$ cat config.mk
export PLATFORM = asap7
export DESIGN_NAME = piso_shifter
export DESIGN_NICKNAME = d
export VERILOG_FILES = /design/src/rtl/piso_shifter.sv
export SDC_FILE = /design/constraint.sdc
export NUM_CORES = 1
export LEC_CHECK = 0
export BUFFER_PORTS_ARGS = -buffer_cell BUFx4_ASAP7_75t_R
export CAP_MARGIN = 20
export CORE_MARGIN = 2.5
export CORE_UTILIZATION = 35
export CORNER = TC
export CTS_BUF_LIST = BUFx16f_ASAP7_75t_R
export DETAILED_ROUTE_END_ITERATION = 10
export PLACE_DENSITY = 0.56
export SYNTH_ARGS = -nofsm -noshare
export SYNTH_HDL_FRONTEND = slang
export SYNTH_SLANG_ARGS = --single-unit
export TNS_END_PERCENT = 10
$ cat constraint.sdc
# times in ps, capacitances in fF
create_clock -name clk -period 195 [get_ports clk]
set_input_delay 29.25 -clock clk [delete_from_list [all_inputs] [get_ports clk]]
set_output_delay 29.25 -clock clk [all_outputs]
set_load 1 [all_outputs]
$ cat src/rtl/piso_shifter.sv
// -----------------------------------------------------------------------------
// piso_shifter
//  Parametrised parallel-in/serial-out shifter. Accepts a WIDTH-bit word through
//  a valid/ready handshake and emits it one bit per shift_en strobe, MSB- or
//  LSB-first, with busy/done status.
//
//  Parameters
//   WIDTH       data word width in bits (>= 2)
//   MSB_FIRST   1: din[WIDTH-1] leaves first; 0: din[0] leaves first
//   IDLE_LEVEL  level driven on sout while no word is in flight
//
//  Ports
//   clk         system clock, rising edge
//   reset       asynchronous, active-high reset
//   load_valid  source presents a word on din
//   load_ready  shifter can accept a word (IDLE only, low while reset asserted)
//   din         parallel data word, sampled only at the accept edge
//   shift_en    bit-rate strobe; advances one bit per clock when high in SHIFT
//   sout        serial data out (registered)
//   sout_valid  high while sout carries a data or parity bit
//   busy        high in SHIFT state
//   done        one-cycle pulse after the last bit is consumed
//
//  Build option
//   PISO_PARITY_EN  when defined, an even-parity bit of the captured word is sent
//                   after the last data bit and the frame becomes WIDTH+1 bits.
// -----------------------------------------------------------------------------
module piso_shifter #(
    parameter int   WIDTH      = 8,
    parameter int   MSB_FIRST  = 1,
    parameter logic IDLE_LEVEL = 1'b0
) (
    input  logic             clk,
    input  logic             reset,
    input  logic             load_valid,
    output logic             load_ready,
    input  logic [WIDTH-1:0] din,
    input  logic             shift_en,
    output logic             sout,
    output logic             sout_valid,
    output logic             busy,
    output logic             done
);

`ifdef PISO_PARITY_EN
    localparam int NBITS = WIDTH + 1;
`else
    localparam int NBITS = WIDTH;
`endif
    localparam int CW = $clog2(NBITS + 1);

    typedef enum logic {
        IDLE  = 1'b0,
        SHIFT = 1'b1
    } state_t;

    state_t           state_r, state_s;
    logic [NBITS-1:0] shreg_r, shreg_s;
    logic [NBITS-1:0] frame_s;
    logic [CW-1:0]    cnt_r, cnt_s;
    logic             sout_r, sout_s;
    logic             sout_valid_r, sout_valid_s;
    logic             done_r, done_s;

`ifdef PISO_PARITY_EN
    // Even parity: the appended bit makes the total count of ones even.
    function automatic logic even_parity(input logic [WIDTH-1:0] d);
        return ^d;
    endfunction
`endif

    // Build the frame so that the output end always holds the next bit to send;
    // the parity bit, when present, sits at the far end and leaves last.
    function automatic logic [NBITS-1:0] load_frame(input logic [WIDTH-1:0] d);
`ifdef PISO_PARITY_EN
        if (MSB_FIRST != 0) begin
            return {d, even_parity(d)};
        end else begin
            return {even_parity(d), d};
        end
`else
        return d;
`endif
    endfunction

    function automatic logic out_bit(input logic [NBITS-1:0] s);
        if (MSB_FIRST != 0) begin
            return s[NBITS-1];
        end else begin
            return s[0];
        end
    endfunction

    // Move the frame one place toward the output end, zero fill behind it.
    function automatic logic [NBITS-1:0] shift_word(input logic [NBITS-1:0] s);
        if (MSB_FIRST != 0) begin
            return {s[NBITS-2:0], 1'b0};
        end else begin
            return {1'b0, s[NBITS-1:1]};
        end
    endfunction

    // State, datapath and output registers.
    always_ff @(posedge clk or posedge reset) begin
        if (reset) begin
            state_r      <= IDLE;
            shreg_r      <= '0;
            cnt_r        <= '0;
            sout_r       <= IDLE_LEVEL;
            sout_valid_r <= 1'b0;
            done_r       <= 1'b0;
        end else begin
            state_r      <= state_s;
            shreg_r      <= shreg_s;
            cnt_r        <= cnt_s;
            sout_r       <= sout_s;
            sout_valid_r <= sout_valid_s;
            done_r       <= done_s;
        end
    end

    // Next-state and next-output logic; sout is computed one clock ahead so the
    // registered output shows the first bit the cycle after capture.
    always_comb begin
        state_s      = state_r;
        shreg_s      = shreg_r;
        cnt_s        = cnt_r;
        sout_s       = sout_r;
        sout_valid_s = sout_valid_r;
        done_s       = 1'b0;
        frame_s      = load_frame(din);
        case (state_r)
            IDLE: begin
                if (load_valid) begin
                    state_s      = SHIFT;
                    shreg_s      = frame_s;
                    cnt_s        = '0;
                    sout_s       = out_bit(frame_s);
                    sout_valid_s = 1'b1;
                end else begin
                    state_s      = IDLE;
                    sout_s       = IDLE_LEVEL;
                    sout_valid_s = 1'b0;
                end
            end
            SHIFT: begin
                if (shift_en) begin
                    if (cnt_r == CW'(NBITS - 1)) begin
                        state_s      = IDLE;
                        cnt_s        = '0;
                        done_s       = 1'b1;
                        sout_s       = IDLE_LEVEL;
                        sout_valid_s = 1'b0;
                    end else begin
                        shreg_s      = shift_word(shreg_r);
                        cnt_s        = cnt_r + CW'(1);
                        sout_s       = out_bit(shift_word(shreg_r));
                        sout_valid_s = 1'b1;
                    end
                end else begin
                    sout_valid_s = 1'b1;
                end
            end
            default: begin
                state_s      = IDLE;
                cnt_s        = '0;
                sout_s       = IDLE_LEVEL;
                sout_valid_s = 1'b0;
            end
        endcase
    end

    assign sout       = sout_r;
    assign sout_valid = sout_valid_r;
    assign done       = done_r;
    assign busy       = (state_r == SHIFT);
    // Held low while reset is asserted so the source sees ready only after release.
    assign load_ready = (state_r == IDLE) && !reset;

endmodule

==> results of run 1 <==
==> repair_timing <==
action	4_1_cts	5_1_grt
setup buffers	3	2
cloned	0	0
setup endpoints to repair	12	13
pin swaps	1	4
gates resized for setup	2	6
==> sequential cells by signal, indices dropped and copies added, names as in the netlist <==
name	count
sout	1
cnt_r	4
done	1
shreg_r	7
sout_valid	1
==> power by group <==
group / total (W) / internal, W / switching, W
sequential: 0.000149 / 0.000130 / 0.0000185
clock: 0.000146 / 0.000108 / 0.0000386
combinational: 0.000210 / 0.000115 / 0.0000950
total: 0.000505 / 0.000353 / 0.000152
==> worst paths after layout <==
check,start,end,cells past startpoint
min reg2reg,shreg_r[3]$_DFFE_PP0P_,shreg_r[3]$_DFFE_PP0P_,1
max reg2reg,cnt_r[3]$_DFFE_PP0P_,shreg_r[5]$_DFFE_PP0P_,4
min in group asynchronous,reset,shreg_r[1]$_DFFE_PP0P_,3
min,din[3],shreg_r[3]$_DFFE_PP0P_,3
max in group asynchronous,reset,shreg_r[4]$_DFFE_PP0P_,3
max,cnt_r[3]$_DFFE_PP0P_,shreg_r[5]$_DFFE_PP0P_,4
==> logic make-up after synthesis <==
kind of cell	after synthesis	synth area share (%)
AND/OR/NAND/NOR	22	18.62
flip-flops	14	48.40
other	1	0.3989
buffers and inverters	17	7.846
AO/OA/AOI/OAI	21	24.73
==> cell type report <==
class / count / area, um2
timing repair buffer: 28 / 2.843
clock inverter: 1 / 0.05832
tie: 14 / 0.6124
fill: 147 / 11.90
multi-input combinational: 43 / 4.811
sequential: 14 / 5.307
inverter: 14 / 0.6561
tap: 38 / 1.108
clock buffer: 3 / 0.9623
==> per-layer routing <==
| metal | vias up | routed length (um) |
|---|---|---|
| M4 | 11 | 34 |
| M2 | 458 | 92 |
| M3 | 37 | 107 |
| M6 | 0 | 0 |
| M1 | 326 | - |
| M7 | - | 0 |
| M5 | 0 | 13 |
==> metrics by stage <==
stage / setup TNS (ps) / hold slack [ps]
6_report: -24.20 / 25.64
4_1_cts: -25.23 / 25.91
2_1_floorplan: -41.45 / 35.46
3_5_place_dp: -89.54 / 62.85
3_3_place_gp: -69.33 / 61.97
5_1_grt: -77.13 / 26.68
==> worst max-delay path: cells and delay by family, from the launching register on <==
kind	cells	cell delay, ps
AO/OA/AOI/OAI	2	68
AND/OR/NAND/NOR	1	53
flip-flops	1	60
buffers and inverters	1	10
==> cell usage in the layout, fill, tap and decap left out, types with 2 or more instances in the layout <==
master       instances
AO21x1               3
BUFx3               11
NOR2x1               4
BUFx6f               3
AND2x2               4
AO221x1              5
INVx1               12
AOI21x1              4
BUFx4               13
BUFx16f              3
INVx2                2
AOI221x1             2
NAND2x1              4
AND3x1               3
TIEHIx1             14
OA211x2              5
OR2x2                3
DFFASRHQNx1         14
==> impl_metrics.sql, run 1 <==
INSERT INTO impl_metrics (metric_group, metric, value, unit) VALUES
('setup_path', 'r2r_setup_slack', '-5', 'ps'),
('setup_path', 'arrival', '229', 'ps'),
('drt', 'detail-route-antenna-nets', '0', ''),
('synth', 'synth-async-reset-ratio', '100.0', '%'),
('sta', 'tightestPinTransition', '59.23', 'ps'),
('drt', 'wl', '248', 'um'),
('power', 'totalPowerFinal', '0.0005048', 'W'),
('setup_path', 'cp_data_required_time', '224', 'ps'),
('global_route', 'overflow', '0', ''),
('sta', 'hold_vio_cnt_final', '0', ''),
('floorplanning', 'pin_count', '17', ''),
('setup_path', 'worstSetupPathType', 'flop to flop', ''),
('cells_and_area', 'final-instance-count-excl-fill', '155', ''),
('global_route', 'top_usage_layer', 'M2', ''),
('global_route', 'grtUsagem3', '4.762', '%'),
('synth', 'ys.flop_type', 'DFFASRHQNx1', ''),
('setup_path', 'critical_path.max_stage_delay', '60', 'ps'),
('setup_path', 'crit_chain', 'INVx2 > OR4x2 > AO221x1 > OA211x2', ''),
('cts', 'cts_inserted_buffers', '3', ''),
('floorplanning', 'row_count', '19', ''),
('placed_design', 'placed_cells', '146', ''),
('synth', 'yosys_warnings', '1', ''),
('setup_path', 'timing.critical_path.to_type', 'flop', ''),
('power', 'vdd.ir_drop.worst', '13.79', 'mV'),
('sta', 'final_period_minus_worst_setup_slack', '199.7', 'ps'),
('drt', 'detail_route.vias_per_cell', '5.368', ''),
('sta', 'max_freq', '5006', 'MHz'),
('cells_and_area', 'design_area', '16.36', 'um2'),
('synth', 'yosysSeqAreaShare', '48.40', '%'),
('synth', 'yosysTopAreaCellShare', '48.40', '%'),
('global_route', 'globalRouteTotalUtil', '2.890', '%'),
('placed_design', 'hpwlAfterDp', '192.1', 'um'),
('sta', 'finalSetupViolations', '8', ''),
('placed_design', 'placement.setup.worst_slack', '-14.34', 'ps'),
('hold_path', 'hold_path.class', 'input port to flop', ''),
('drt', 'drcViolationCount', '0', ''),
('cts', 'htree_levels', '1', ''),
('sta', 'timing.final.crit_share', '102.4', '%'),
('floorplanning', 'die_area', '112.3', 'um2'),
('cts', 'holdBufCountCts', '0', ''),
('synth', 'avgSynthCellArea', '0.1462', 'um2'),
('sta', 'setup_ws', '-4.744', 'ps'),
('placed_design', 'port_buffers', '16', ''),
('placed_design', 'finalWeightedCongestion', '0.4706', ''),
('setup_path', 'critical-path-slowest-cell', 'DFFASRHQNx1', ''),
('global_route', 'm4_usage', '2.477', '%'),
('cts', 'clk_pin_slew', '9', 'ps'),
('floorplanning', 'floorplan.core_area', '28.26', 'um2'),
('sta', 'count_of_final_max_slew_check_failures', '0', ''),
('cells_and_area', 'diodes', '0', ''),
('placed_design', 'post_dp_cell_area', '14.67', 'um2'),
('synth', 'synthCells', '75', ''),
('synth', 'synth_top_cell_by_area', 'DFFASRHQNx1', ''),
('drt', 'drtPass1Iterations', '2', ''),
('cts', 'cts_tree', 'done', ''),
('run_status', 'outcome', 'complete, but fails checks', ''),
('drt', 'detailedRoute.firstIterationViolations', '25', ''),
('cts', 'ctsRootBufferMaster', 'BUFx16f', ''),
('synth', 'netlist_top_cells_area', 'DFFASRHQNx1, AO221x1, OA211x2', ''),
('cts', 'worst_skew_pair.late_latency', '36', 'ps'),
('global_route', 'grt_use_m2', '5.669', '%'),
('global_route', 'grt_pass1_vias', '799', ''),
('cells_and_area', 'finish.utilization', '57.89', '%'),
('synth', 'synthTopCellsByCount', 'DFFASRHQNx1, INVx1, AO221x1, NAND2x1, OA211x2', ''),
('synth', 'synthesized_area', '10.96', 'um2'),
('run_status', 'violations_in_the_final_reports', 'negative setup slack', ''),
('cts', 'number_of_buffers_on_the_longest_clock_path', '2', ''),
('global_route', 'grt_start_max_net_pins', '15', ''),
('floorplanning', 'die_y', '10.60', 'um'),
('setup_path', 'timing.critical_path.from_type', 'flop', ''),
('cells_and_area', 'syn2layout_area_growth', '49.20', '%');
Note: power is estimated with default switching activity, not from simulation.
==> run 2, diff against run 1 <==
--- a/config.mk
+++ b/config.mk
@@ -5,7 +5,7 @@
 export SDC_FILE = /design/constraint.sdc
 export NUM_CORES = 1
 export LEC_CHECK = 0
-export BUFFER_PORTS_ARGS = -buffer_cell BUFx4_ASAP7_75t_R
+export BUFFER_PORTS_ARGS = -buffer_cell BUFx3_ASAP7_75t_R
 export CAP_MARGIN = 20
 export CORE_MARGIN = 2.5
 export CORE_UTILIZATION = 35
==> run 2 against run 1 <==
Power increased by 1.5%. Routed wire length fell by 4.8%. Final cell count increased by 1.3%. Cell area grew 1.2%. The flow still finishes with violations (negative setup slack). Flip-flop and latch count unchanged.
==> impl_metrics.sql, run 2 (synthesis gave the netlist of run 1 again) <==
INSERT INTO impl_metrics (metric_group, metric, value, unit) VALUES
('cells_and_area', 'finish.utilization', '58.57', '%'),
('cts', 'cts_inserted_buffers', '3', ''),
('setup_path', 'r2r_cells', '5', ''),
('sta', 'max-slew-margin-rel', '86.49', '%'),
('hold_path', 'hold_path.class', 'input port to flop', ''),
('cells_and_area', 'diodes', '0', ''),
('sta', 'tightestPinTransition', '43.23', 'ps'),
('global_route', 'grt_start_max_net_pins', '15', ''),
('drt', 'detail_route.vias_per_cell', '5.446', ''),
('cts', 'worst_skew_pair.late_latency', '36', 'ps'),
('setup_path', 'timing.critical_path.to_type', 'output pin', ''),
('drt', 'detail-route-antenna-nets', '0', ''),
('setup_path', 'r2r_setup_slack', '-7', 'ps'),
('drt', 'routed-wl-m3', '90', 'um'),
('sta', 'fin_skew', '1.130', 'ps'),
('cells_and_area', 'net_count_of_the_finished_layout', '132', ''),
('setup_path', 'regToRegStartpoint', 'sout_valid$_DFF_PP0_', ''),
('power', 'power.leakage', '13.39', 'nW'),
('setup_path', 'worstSetupPathType', 'flop to output pin', ''),
('floorplanning', 'die_area', '112.3', 'um2'),
('placed_design', 'port_buffers', '16', ''),
('cts', 'clk_pin_slew', '9', 'ps'),
('hold_path', 'hold_start', 'din[3]', ''),
('flow_run', 'maxCapViolCount', '0', ''),
('floorplanning', 'floorplan.core_area', '28.26', 'um2'),
('floorplanning', 'die_width', '10.60', 'um'),
('placed_design', 'placed_cells', '149', ''),
('drt', 'vias', '855', ''),
('run_status', 'outcome', 'complete, but fails checks', ''),
('floorplanning', 'die_y', '10.60', 'um'),
('power', 'cellPowerDensity', '30960', 'mW/mm2'),
('floorplanning', 'start_util', '38.80', '%'),
('cells_and_area', 'layout_commonest_cell', 'BUFx3', ''),
('sta', 'timing.hold.ws', '16.69', 'ps'),
('cts', 'ctsRootBufferMaster', 'BUFx16f', ''),
('cells_and_area', 'design_area', '16.55', 'um2'),
('cells_and_area', 'fill_cells', '157', ''),
('cts', 'cts_num_sinks', '14', ''),
('run_status', 'violations_in_the_final_reports', 'negative setup slack', ''),
('cells_and_area', 'syn2layout_area_growth', '50.93', '%'),
('sta', 'timing.final.crit_share', '104.1', '%'),
('global_route', 'first_pass_grt_wire_length', '376', 'um'),
('placed_design', 'finalWeightedCongestion', '0.4714', ''),
('cts', 'cts_tree', 'done', ''),
('floorplanning', 'pin_count', '17', ''),
('sta', 'max_freq', '4925', 'MHz'),
('setup_path', 'worstReg2RegEnd', 'shreg_r[1]$_DFFE_PP0P_', ''),
('floorplanning', 'row_count', '19', ''),
('sta', 'count_of_final_max_slew_check_failures', '0', ''),
('cells_and_area', 'largest_reg_flops', '7', ''),
('drt', 'post_drt_wl_per_cell', '1.503', 'um'),
('cells_and_area', 'mostFrequentLayoutCells', 'BUFx3, DFFASRHQNx1, TIEHIx1', ''),
('sta', 'setup_ws', '-8.057', 'ps'),
('setup_path', 'timing.critical_path.from_type', 'flop', ''),
('drt', 'detailedRoute.firstIterationViolations', '13', ''),
('global_route', 'overflow', '0', ''),
('power', 'vdd.ir_drop.worst', '13.92', 'mV'),
('drt', 'drtPass1Iterations', '4', ''),
('placed_design', 'hpwlAfterDp', '185.8', 'um'),
('drt', 'wl', '236', 'um'),
('hold_path', 'worst_hold_path.endpoint', 'shreg_r[3]$_DFFE_PP0P_', ''),
('global_route', 'globalRouteTotalUtil', '2.735', '%'),
('cells_and_area', 'ratio_of_cells_with_drive_above_1_in_the_final_layout', '45.38', '%'),
('sta', 'setup-tns-final', '-39.38', 'ps'),
('setup_path', 'cp_data_required_time', '166', 'ps'),
('placed_design', 'post_dp_cell_area', '14.70', 'um2'),
('cts', 'htree_levels', '1', ''),
('sta', 'hold_vio_cnt_final', '0', ''),
('setup_path', 'arrival', '174', 'ps'),
('drt', 'route.layer.m2.wl', '89', 'um'),
('cells_and_area', 'largest_register', 'shreg_r', ''),
('drt', 'drcViolationCount', '0', ''),
('hold_path', 'holdPathStages', '3', ''),
('setup_path', 'crit_fanout', '4', ''),
('global_route', 'grt_pass1_vias', '799', ''),
('drt', 'm4_wirelength', '37', 'um'),
('sta', 'final_period_minus_worst_setup_slack', '203.1', 'ps'),
('sta', 'grt_setup_unrepaired', 'yes', ''),
('sta', 'finalSetupViolations', '10', ''),
('cts', 'number_of_buffers_on_the_longest_clock_path', '2', ''),
('cells_and_area', 'final-instance-count-excl-fill', '157', ''),
('cells_and_area', 'largest_registers_ranked_by_flip_flop_count', 'shreg_r (7), cnt_r (4)', '');
-- run 2: changes by cell type in the layout (fill, tap and decap cells not counted) --
cell / delta
BUFx3: +14
BUFx4: -13
NAND2x1: -2
NAND2x2: +2
AND2x4: +1
BUFx4f: -1
BUFx6f: +1
-- run 2: metrics by stage --
| stage | total power, W | setup slack [ps] |
|---|---|---|
| 3_5_place_dp | 0.0003426 | -4.350 |
| 6_report | 0.0005124 | -8.057 |
| 4_1_cts | 0.0005015 | -6.745 |
| 2_1_floorplan | 0.0002822 | -5.691 |
| 5_1_grt | 0.0005315 | -13.52 |
| 3_3_place_gp | 0.0003422 | -3.767 |
-- run 2: layout make-up --
cell class,instances,area (um2),share of cell area (%)
Sequential cell,14,5.307,32.07
Timing Repair Buffer,29,2.770,16.74
Tie cell,14,0.6124,3.700
Clock inverter,1,0.05832,0.3524
Inverter,14,0.6561,3.965
Multi-Input combinational cell,44,5.074,30.66
Clock buffer,3,0.9623,5.815
Tap cell,38,1.108,6.696
-- run 2: worst max-delay path by stage --
stage | start | endpoint | slack [ps] | depth (start not counted)
6_report | sout_valid$_DFF_PP0_ | busy | -8 | 4
5_1_grt | sout_valid$_DFF_PP0_ | busy | -14 | 4
4_1_cts | sout_valid$_DFF_PP0_ | busy | -7 | 4
3_5_place_dp | cnt_r[3]$_DFFE_PP0P_ | shreg_r[1]$_DFFE_PP0P_ | -4 | 4
3_3_place_gp | cnt_r[3]$_DFFE_PP0P_ | shreg_r[1]$_DFFE_PP0P_ | -4 | 4
2_1_floorplan | cnt_r[1]$_DFFE_PP0P_ | shreg_r[4]$_DFFE_PP0P_ | -6 | 3
-- run 2: routing by layer --
metal,share of wire [%],global-route usage [%],up-vias
M4,16,2.548,10
M5,7.2,1.668,0
M6,0,0,0
M2,38,5.604,465
M1,-,-,331
M3,38,3.973,49
M7,0,0,-
-- run 2: timing repair --
item                                    in CTS  in global routing
gates resized for setup                      1                  9
endpoints found under the setup margin       9                 14
pin swaps                                    1                  2
hold buffers                                 0                  0
gates cloned                                 0                  1
setup buffers                                3                  0
-- run 2: power by group --
group / switching [W] / leakage (nW) / total (W) / internal [W]
Combinational: 0.0000983 / 9.38 / 0.000217 / 0.000119
Clock: 0.0000381 / 1.59 / 0.000146 / 0.000108
Sequential: 0.0000193 / 2.42 / 0.000149 / 0.000130
Total: 0.000156 / 13.4 / 0.000512 / 0.000357
-- run 2: worst max-delay path, cell delays in order, from the launching register on --
cell         delay, ps
DFFASRHQNx1         65
BUFx3               27
INVx3               10
BUFx6f              19
BUFx6f              15
==> run 3, diff against run 2 <==
--- a/config.mk
+++ b/config.mk
@@ -13,6 +13,7 @@
 export CTS_BUF_LIST = BUFx16f_ASAP7_75t_R
 export DETAILED_ROUTE_END_ITERATION = 10
 export PLACE_DENSITY = 0.56
+export RECOVER_POWER = 50
 export SYNTH_ARGS = -nofsm -noshare
 export SYNTH_HDL_FRONTEND = slang
 export SYNTH_SLANG_ARGS = --single-unit
==> constraint.sdc (replaced) <==
# times in ps, capacitances in fF
create_clock -name clk -period 195 [get_ports clk]
set_input_delay 29.25 -clock clk [delete_from_list [all_inputs] [get_ports clk]]
set_output_delay 29.25 -clock clk [all_outputs]
set_load 2 [all_outputs]
==> run 3 against run 2 <==
The flow still finishes with violations (negative setup slack). Flip-flop and latch count stayed put. Via count fell by 4.2%. Register-to-register slack about the same. Worst setup slack improved by 1.2 ps. Critical path depth unchanged. Critical path type unchanged. Largest cell class unchanged.
==> impl_metrics.sql, run 3 (synthesis gave the netlist of run 1 again) <==
INSERT INTO impl_metrics (metric_group, metric, value, unit) VALUES
('run_status', 'outcome', 'complete, but fails checks', ''),
('run_status', 'violations_in_the_final_reports', 'negative setup slack', ''),
('sta', 'timing.final.crit_share', '103.5', '%'),
('floorplanning', 'die_y', '10.60', 'um'),
('placed_design', 'finalWeightedCongestion', '0.4581', ''),
('floorplanning', 'pin_count', '17', ''),
('flow_run', 'maxCapViolCount', '0', ''),
('cts', 'holdBufCountCts', '0', ''),
('setup_path', 'r2r_cells', '5', ''),
('power', 'cellPowerDensity', '30990', 'mW/mm2'),
('placed_design', 'hpwlAfterDp', '193.9', 'um'),
('setup_path', 'crit_fanout', '4', ''),
('sta', 'final_period_minus_worst_setup_slack', '201.9', 'ps'),
('floorplanning', 'die_width', '10.60', 'um'),
('cts', 'number_of_buffers_on_the_longest_clock_path', '2', ''),
('drt', 'routed-wl-m3', '106', 'um'),
('power', 'vdd.ir_drop.worst', '15.10', 'mV'),
('setup_path', 'r2r_setup_slack', '-6', 'ps'),
('cts', 'cts_inserted_buffers', '3', ''),
('drt', 'drtPass1Iterations', '3', ''),
('drt', 'detail-route-antenna-nets', '0', ''),
('cts', 'worst_skew_pair.late_latency', '35', 'ps'),
('sta', 'setup_ws', '-6.878', 'ps'),
('placed_design', 'placed_cells', '148', ''),
('setup_path', 'arrival', '173', 'ps'),
('sta', 'grt_setup_unrepaired', 'yes', ''),
('global_route', 'overflow', '0', ''),
('cells_and_area', 'largest_register', 'shreg_r', ''),
('drt', 'post_drt_wl_per_cell', '1.539', 'um'),
('hold_path', 'holdPathStages', '3', ''),
('setup_path', 'timing.critical_path.to_type', 'output pin', ''),
('global_route', 'first_pass_grt_wire_length', '384', 'um'),
('cells_and_area', 'layout_commonest_cell', 'BUFx3', ''),
('drt', 'm4_wirelength', '23', 'um'),
('sta', 'count_of_final_max_slew_check_failures', '0', ''),
('power', 'totalPowerFinal', '0.0004957', 'W'),
('placed_design', 'post_dp_cell_area', '14.67', 'um2'),
('cts', 'cts_tree', 'done', ''),
('drt', 'wl', '234', 'um'),
('sta', 'hold_vio_cnt_final', '0', ''),
('cells_and_area', 'largest_reg_flops', '7', ''),
('cells_and_area', 'design_area', '15.99', 'um2'),
('global_route', 'grt_pass1_vias', '788', ''),
('cts', 'cts_num_sinks', '14', ''),
('cells_and_area', 'syn2layout_area_growth', '45.88', '%'),
('cells_and_area', 'final-instance-count-excl-fill', '152', ''),
('floorplanning', 'floorplan.core_area', '28.26', 'um2'),
('floorplanning', 'start_util', '38.80', '%'),
('setup_path', 'worstSetupPathType', 'flop to output pin', ''),
('cells_and_area', 'ratio_of_cells_with_drive_above_1_in_the_final_layout', '40.35', '%'),
('cells_and_area', 'net_count_of_the_finished_layout', '128', ''),
('setup_path', 'timing.critical_path.from_type', 'flop', ''),
('sta', 'max-slew-margin-rel', '81.39', '%'),
('sta', 'tightestPinTransition', '59.55', 'ps'),
('floorplanning', 'row_count', '19', ''),
('power', 'power.leakage', '12.74', 'nW'),
('cts', 'ctsRootBufferMaster', 'BUFx16f', ''),
('cts', 'htree_levels', '1', ''),
('global_route', 'grt_start_max_net_pins', '15', ''),
('floorplanning', 'die_area', '112.3', 'um2'),
('cts', 'clk_pin_slew', '8', 'ps'),
('global_route', 'globalRouteTotalUtil', '2.704', '%'),
('drt', 'detailedRoute.firstIterationViolations', '18', ''),
('hold_path', 'worst_hold_path.endpoint', 'shreg_r[3]$_DFFE_PP0P_', ''),
('sta', 'finalSetupViolations', '8', ''),
('setup_path', 'regToRegStartpoint', 'sout_valid$_DFF_PP0_', ''),
('hold_path', 'hold_path.class', 'input port to flop', ''),
('drt', 'drcViolationCount', '0', ''),
('hold_path', 'hold_start', 'din[3]', ''),
('cells_and_area', 'largest_registers_ranked_by_flip_flop_count', 'shreg_r (7), cnt_r (4)', ''),
('drt', 'route.layer.m2.wl', '89', 'um'),
('sta', 'max_freq', '4953', 'MHz'),
('drt', 'vias', '819', ''),
('placed_design', 'port_buffers', '16', ''),
('drt', 'detail_route.vias_per_cell', '5.388', ''),
('cells_and_area', 'diodes', '0', ''),
('setup_path', 'cp_data_required_time', '166', 'ps'),
('sta', 'fin_skew', '1.166', 'ps'),
('setup_path', 'worstReg2RegEnd', 'shreg_r[1]$_DFFE_PP0P_', ''),
('cells_and_area', 'mostFrequentLayoutCells', 'BUFx3, DFFASRHQNx1, TIEHIx1', '');
## run 3: per-layer routing
layer / vias up / global-route usage, % / share of wire, %
M3: 41 / 4.898 / 45
M5: 0 / 1.161 / 6.4
M2: 444 / 5.569 / 38
M4: 13 / 1.687 / 9.8
M1: 321 / - / -
M6: 0 / 0 / 0
M7: - / 0 / 0
## run 3: what timing repair did
item / in CTS / in global routing
pin swaps: 2 / 1
endpoints found under the setup margin: 8 / 11
setup buffers: 1 / 0
resized for setup: 8 / 0
## run 3: final cells by class
type	count	area, um2
clock buffers	3	0.9623
fillers	154	12.26
inverters	14	0.6561
multi-input cells	43	4.870
flip-flops and latches	14	5.307
well taps	38	1.108
tie cells	14	0.6124
repair buffers	26	2.479
## run 3: worst max path at each step
stage                     cells past startpoint                      to            startpoint  slack (ps)
final                                         4              sout_valid  sout_valid$_DFF_PP0_          -7
after global routing                          4                    busy  sout_valid$_DFF_PP0_         -12
after CTS                                     4                    busy  sout_valid$_DFF_PP0_          -8
after detailed placement                      4  shreg_r[1]$_DFFE_PP0P_  cnt_r[3]$_DFFE_PP0P_          -8
after global placement                        4  shreg_r[1]$_DFFE_PP0P_  cnt_r[3]$_DFFE_PP0P_          -7
after floorplan                               3  shreg_r[4]$_DFFE_PP0P_  cnt_r[1]$_DFFE_PP0P_          -7
## run 3: power by group
group / switching [W] / total (W) / internal [W]
sequential: 0.0000189 / 0.000149 / 0.000130
clock: 0.0000338 / 0.000140 / 0.000106
combinational: 0.0000961 / 0.000207 / 0.000110
total: 0.000149 / 0.000496 / 0.000347
## run 3: critical path, cell delays in order, from the launching register on
cell and delay [ps]:
DFFASRHQNx1 64, BUFx3 29, INVx3 10, BUFx6f 18, BUFx6f 16
## run 3: stage by stage
step	setup TNS, ps	hold WS [ps]	util (%)	worst slack, ps
CTS	-50.68	16.28	56.71	-7.576
global placement	-19.16	53.74	51.91	-7.408
detailed placement	-24.54	54.37	51.91	-8.326
global route	-92.72	18.02	56.60	-11.84
finish	-39.91	16.43	56.60	-6.878
floorplan	-45.61	35.46	-	-7.330
